==> src/rtl/cache_pkg.sv <==
// Shared cache/memory protocol definitions: geometry constants, the memory
// responder state encoding and the request bus typedefs.
package cache_pkg;

    localparam int ADDR_BITS      = 12;
    localparam int OFFSET_BITS    = 6;
    localparam int CACHELINE_BITS = 1;
    localparam int LINE_ADDR_BITS = ADDR_BITS - OFFSET_BITS;

    typedef enum logic [1:0] {
        INIT = 2'd0,
        IDLE = 2'd1,
        WAIT = 2'd2,
        RESP = 2'd3
    } mem_state_t;

    typedef struct packed {
        logic                      valid;
        logic                      rw;
        logic [LINE_ADDR_BITS-1:0] addr;
        logic [CACHELINE_BITS-1:0] data;
    } bus_req_t;

    typedef struct packed {
        logic                      valid;
        logic [CACHELINE_BITS-1:0] data;
    } bus_resp_t;

endpackage

==> src/rtl/main_memory_array.sv <==
// Flop-based backing store: one synchronous write port, one combinational
// read port, every line reset asynchronously to INIT_VAL.
module main_memory_array
    import cache_pkg::*;
#(
    parameter int                ADDR_W   = LINE_ADDR_BITS,
    parameter int                DATA_W   = CACHELINE_BITS,
    parameter logic [DATA_W-1:0] INIT_VAL = '0
) (
    input  logic              clk,
    input  logic              rst_ni,
    input  logic              we_i,
    input  logic [ADDR_W-1:0] waddr_i,
    input  logic [DATA_W-1:0] wdata_i,
    input  logic [ADDR_W-1:0] raddr_i,
    output logic [DATA_W-1:0] rdata_o
);

    localparam int DEPTH = 1 << ADDR_W;

    logic [DATA_W-1:0] mem_q [DEPTH];

    always_ff @(posedge clk or negedge rst_ni) begin
        if (!rst_ni) begin
            for (int i = 0; i < DEPTH; i++) begin
                mem_q[i] <= INIT_VAL;
            end
        end else if (we_i) begin
            mem_q[waddr_i] <= wdata_i;
        end
    end

    assign rdata_o = mem_q[raddr_i];

endmodule

==> src/rtl/main_memory.sv <==
// Main-memory responder for the L2 memory channel: one outstanding
// line request, fixed read/write latency, single-cycle response pulse.
module main_memory
    import cache_pkg::*;
#(
    parameter int                MEM_ADDR_W = LINE_ADDR_BITS,
    parameter int                LINE_W     = CACHELINE_BITS,
    parameter int                RD_LAT     = 4,
    parameter int                WR_LAT     = 2,
    parameter logic [LINE_W-1:0] INIT_VAL   = '0
) (
    input  logic                  clk,
    input  logic                  reset_n,
    input  logic                  mem_req_valid,
    input  logic                  mem_req_rw,
    input  logic [MEM_ADDR_W-1:0] mem_req_addr,
    input  logic [LINE_W-1:0]     mem_req_data,
    output logic                  mem_req_ready,
    output logic                  mem_resp_valid,
    output logic [LINE_W-1:0]     mem_resp_data,
    output logic [15:0]           stat_reads,
    output logic [15:0]           stat_writes
);

    if (RD_LAT < 1 || RD_LAT > 15) begin : g_bad_rd_lat
        $error("main_memory: RD_LAT must be within 1..15");
    end
    if (WR_LAT < 1 || WR_LAT > 15) begin : g_bad_wr_lat
        $error("main_memory: WR_LAT must be within 1..15");
    end

    localparam logic [3:0] RD_CNT = 4'(RD_LAT - 1);
    localparam logic [3:0] WR_CNT = 4'(WR_LAT - 1);

    mem_state_t            state_q, state_d;
    logic [3:0]            cnt_q, cnt_d;
    logic                  rw_q;
    logic [MEM_ADDR_W-1:0] addr_q;
    logic [LINE_W-1:0]     data_q;
    logic                  ready_q, ready_d;
    logic                  resp_valid_q, resp_valid_d;
    logic [LINE_W-1:0]     resp_data_q, resp_data_d;
    logic [15:0]           reads_q, writes_q;

    logic                  hs;
    logic                  eff_rw;
    logic [MEM_ADDR_W-1:0] eff_addr;
    logic [LINE_W-1:0]     eff_data;
    logic                  we;
    logic [LINE_W-1:0]     rdata;

    // A zero-latency load enters RESP on the handshake edge itself, so the
    // store and the response must see the live request, not the capture.
    assign hs       = (state_q == IDLE) && mem_req_valid;
    assign eff_rw   = hs ? mem_req_rw   : rw_q;
    assign eff_addr = hs ? mem_req_addr : addr_q;
    assign eff_data = hs ? mem_req_data : data_q;

    always_comb begin
        state_d = state_q;
        cnt_d   = cnt_q;
        case (state_q)
            INIT: state_d = IDLE;
            IDLE: begin
                if (hs) begin
                    cnt_d   = mem_req_rw ? WR_CNT : RD_CNT;
                    state_d = (cnt_d == 4'd0) ? RESP : WAIT;
                end
            end
            WAIT: begin
                cnt_d = cnt_q - 4'd1;
                if (cnt_q == 4'd1) begin
                    state_d = RESP;
                end
            end
            default: state_d = IDLE;
        endcase
    end

    assign we           = (state_d == RESP) && eff_rw;
    assign ready_d      = (state_d == IDLE);
    assign resp_valid_d = (state_d == RESP);
    assign resp_data_d  = (state_d == RESP) ? (eff_rw ? eff_data : rdata) : '0;

    always_ff @(posedge clk or negedge reset_n) begin
        if (!reset_n) begin
            state_q      <= INIT;
            cnt_q        <= 4'd0;
            ready_q      <= 1'b0;
            resp_valid_q <= 1'b0;
            resp_data_q  <= '0;
            reads_q      <= 16'd0;
            writes_q     <= 16'd0;
        end else begin
            state_q      <= state_d;
            cnt_q        <= cnt_d;
            ready_q      <= ready_d;
            resp_valid_q <= resp_valid_d;
            resp_data_q  <= resp_data_d;
            if (hs && mem_req_rw) begin
                writes_q <= writes_q + 16'd1;
            end
            if (hs && !mem_req_rw) begin
                reads_q <= reads_q + 16'd1;
            end
        end
    end

    always_ff @(posedge clk) begin
        if (hs) begin
            rw_q   <= mem_req_rw;
            addr_q <= mem_req_addr;
            data_q <= mem_req_data;
        end
    end

    main_memory_array #(
        .ADDR_W   (MEM_ADDR_W),
        .DATA_W   (LINE_W),
        .INIT_VAL (INIT_VAL)
    ) u_array (
        .clk     (clk),
        .rst_ni  (reset_n),
        .we_i    (we),
        .waddr_i (eff_addr),
        .wdata_i (eff_data),
        .raddr_i (eff_addr),
        .rdata_o (rdata)
    );

    assign mem_req_ready  = ready_q;
    assign mem_resp_valid = resp_valid_q;
    assign mem_resp_data  = resp_data_q;
    assign stat_reads     = reads_q;
    assign stat_writes    = writes_q;

endmodule

==> config.mk <==
export PLATFORM = ihp-sg13g2
export DESIGN_NAME = main_memory
export DESIGN_NICKNAME = d
export VERILOG_FILES = /design/src/rtl/cache_pkg.sv /design/src/rtl/main_memory_array.sv /design/src/rtl/main_memory.sv
export SDC_FILE = /design/constraint.sdc
export NUM_CORES = 1
export LEC_CHECK = 0
export BUFFER_PORTS_ARGS = -buffer_cell sg13g2_buf_2
export CAP_MARGIN = 25
export CORE_MARGIN = 20
export CORE_UTILIZATION = 50
export CTS_CLUSTER_SIZE = 6
export DETAILED_ROUTE_END_ITERATION = 7
export PLACE_DENSITY = 0.71
export SYNTH_ARGS = -nofsm -noshare
export SYNTH_HDL_FRONTEND = slang
export SYNTH_SLANG_ARGS = --single-unit
==> constraint.sdc <==
create_clock -name clk -period 4.9 [get_ports clk]
set_clock_uncertainty 0.05 [all_clocks]
set_input_delay 0.735 -clock clk [delete_from_list [all_inputs] [get_ports clk]]
set_output_delay 0.735 -clock clk [all_outputs]
set_load 0.05 [all_outputs]
==> metrics.cfg <==
[floorplan]
start_util = 0.5152
core_um2 = 19010
rows = 36
die_area_um2 = 32380
die_h_um = 179.9
ios = 46
taps = 0
fp.dieW_um = 179.9

[sta]
finalSetupViolations = 0
rsz0062_at_grt = no
slew_violations = 0
hold_viol = 0
worstMarginPinSlew_ns = 0.3421
slew_headroom = 0.8635
worst_hold_slack_ns = 0.2295
min_period_ns = 2.503
fin_crit_sh = 0.5108
fmax_ghz = 0.3995
tns_ns = 0
drv_fanout = 1

[synthesis]
synth.avg_cell_area_um2 = 17.84
syn-instance-count = 549
yosys_warnings = 1
synthesis.area_um2 = 9792
synth-seq-area-share = 0.5654
synth_cell_type_count = 32
ys_ff_latch = 113

[route]
dr_wl_metal4_um = 574
wl_metal2_um = 9524
avgRoutedWirePerCell_um = 27.82
drt-initial-drc-count = 240
wl_metal3_um = 8544
vias = 4276
routed_via_density = 6.373
drcViolationCount = 0
wirelength_um = 18660
drtAntennaViolNets = 0
dr.pass1.iters = 4

[global_route]
grt_overflow = 0
antenna_found_initial = 0
grt_pass1_wl_um = 29720
grt_pass1_vias = 4440
grtUsageTotal = 0.08010
grt_max_degree = 17

[clocking]
numCtsBuffers = 49
cts.sink_count = 113
cts_setup_buffers = 0
clock_path_buffers = 3
cts.clk_slew.worst_paths_ns = 0.03
htreeDepth = 5
cts_resized = 0
cts-root-buf = buf_8
hold_buffers = 0
cts_tree = done
clk_latency_ns = 0.36

[final_layout]
fin_nets = 669
final_common_cell = dfrbpq_1
fin_cells = 671
antennaDiodeCount = 0
fin_util = 0.6211
final_layout_size_suffix_gt1_frac = 0.1461
final_cell_mix = dfrbpq_1 (113), nor2_1 (77), buf_2 (45), buf_1 (45), nand2_1 (44)
syn2layout_area_growth_pct = 20.57
fill_cells = 929

[critical_path]
critPathTopFamily = simple AND/OR/NAND/NOR gates
end_kind = flop
cp.buffers_inverters = 4
critical_path_depth = 12
max_stage_delay_ns = 0.30
worstSetupPathType = input pin to flop
critical_path_arrival_ns = 2.69
rr_worst_depth = 11
startpoint_type = input pin
reg2reg_slack_ns = 2.56
cp_common_cell = buf_1
required_ns = 5.09
reg2reg_from = state_q[0]
slowest_stage = nand3b_1
worst-path-max-fanout = 8
path_cells = buf_2 > nand3b_1 > buf_1 > buf_1 > buf_1 > mux2_1 > nor2b_1 > nand2_1 > nand2b_1 > nor2b_1 > nor2_1 > a21oi_1
worstReg2RegEnd = u_array.mem_q[32]

[power_and_ir_drop]
power_density_nw_per_um2 = 287.4
combinationalPowerShare = 0.158
seqPwrFrac = 0.443
swShare = 0.2401
p_clk_frac = 0.399
internal-power_mw = 2.578
vdd_drop_max_uv = 20480
p_leak_nw = 539.6
p_switching_mw = 0.8148

[status]
violations = max-fanout violations
outcome = finished, violations left

[place]
numPortBuffers = 45
place_congestion = 0.4589
dp.cells = 607
dp_hpwl_um = 13330

[worst_hold_path]
hold_path_class = flop to flop
min_from = stat_writes[15]
whs_endpoint = stat_writes[15]
hold_depth = 1

[flow_run]
drv_cap = 0

## area by class of cell
class                           instances  area [um^2]  share of cell area
Tie cell                                8        58.06            0.004918
Clock buffer                           49         1504              0.1274
Clock inverter                         15        81.65            0.006916
Timing Repair Buffer                   90        734.8             0.06224
Sequential cell                       113         5536              0.4689
Inverter                               10        56.25            0.004764
Multi-Input combinational cell        386         3836              0.3249
## power groups by stage
stage / registers [mW] / clock network (mW) / logic (mW)
after global placement: 1.51 / 0 / 0.521
after global routing: 1.51 / 1.41 / 0.580
after CTS: 1.50 / 1.36 / 0.531
after floorplan: 1.56 / 0 / 0.334
final: 1.50 / 1.35 / 0.536
after detailed placement: 1.51 / 0 / 0.528
## worst max-delay path by stage
stage / slack [ns] / startpoint / to
6_report: 2.40 / mem_req_valid / u_array.mem_q[32]
5_1_grt: 2.21 / mem_req_valid / u_array.mem_q[32]
4_1_cts: 2.43 / mem_req_valid / u_array.mem_q[32]
3_5_place_dp: 2.09 / mem_req_valid / mem_resp_data
3_3_place_gp: 2.09 / mem_req_valid / mem_resp_data
2_1_floorplan: 2.76 / mem_req_valid / stat_reads[13]
## logic make-up after synthesis
| group | after synthesis | synth area share |
|---|---|---|
| and+or+nand+nor | 233 | 0.2022 |
| DFF | 113 | 0.5654 |
| other | 1 | 0.0007412 |
| muxes | 23 | 0.04262 |
| AOI/OAI and AO/OA | 98 | 0.09938 |
| xor gates and xnor gates | 32 | 0.04744 |
| buffers and inverters | 49 | 0.04225 |
## per-layer routing
metal | GRT usage | part of all wire
Metal5 | 0 | 0.0010
Metal4 | 0.001837 | 0.031
Metal3 | 0.1283 | 0.46
Metal2 | 0.1981 | 0.51
## cells in the mapped netlist, drive strengths merged
library cell    n  area share
or2             3      0.0028
a21oi          39       0.036
nand3b          1      0.0013
inv            10      0.0057
xor2           13       0.019
xnor2          19       0.028
o21ai          20       0.019
tiehi           1     0.00074
a22oi          33       0.037
nand3          22       0.020
nand4          15       0.017
buf            39       0.037
nor2b          19       0.018
dfrbpq        113        0.57
nor2           78       0.058
nor3            9      0.0091
a221oi          2      0.0030
nand2          45       0.034
mux2           23       0.043
a21o            4      0.0052
nand2b         12       0.011
and4            4      0.0059
nor4            4      0.0044
and2           17       0.016
and3            4      0.0052
## state kept, by name, indices dropped and copies added (netlist names), 2 cells and up
signal and count:
stat_reads 16, stat_writes 16, addr_q 6, state_q 2, cnt_q 4, u_array.mem_q 64
## metrics by stage
stage	cell area, um^2	total power [mW]	setup WS [ns]
6_report	11810	3.393	2.397
4_1_cts	11810	3.396	2.428
3_3_place_gp	10220	2.028	2.086
3_5_place_dp	10220	2.039	2.093
5_1_grt	11810	3.507	2.207
2_1_floorplan	9843	1.889	2.760
No activity file was read; power rests on OpenSTA's default activity.
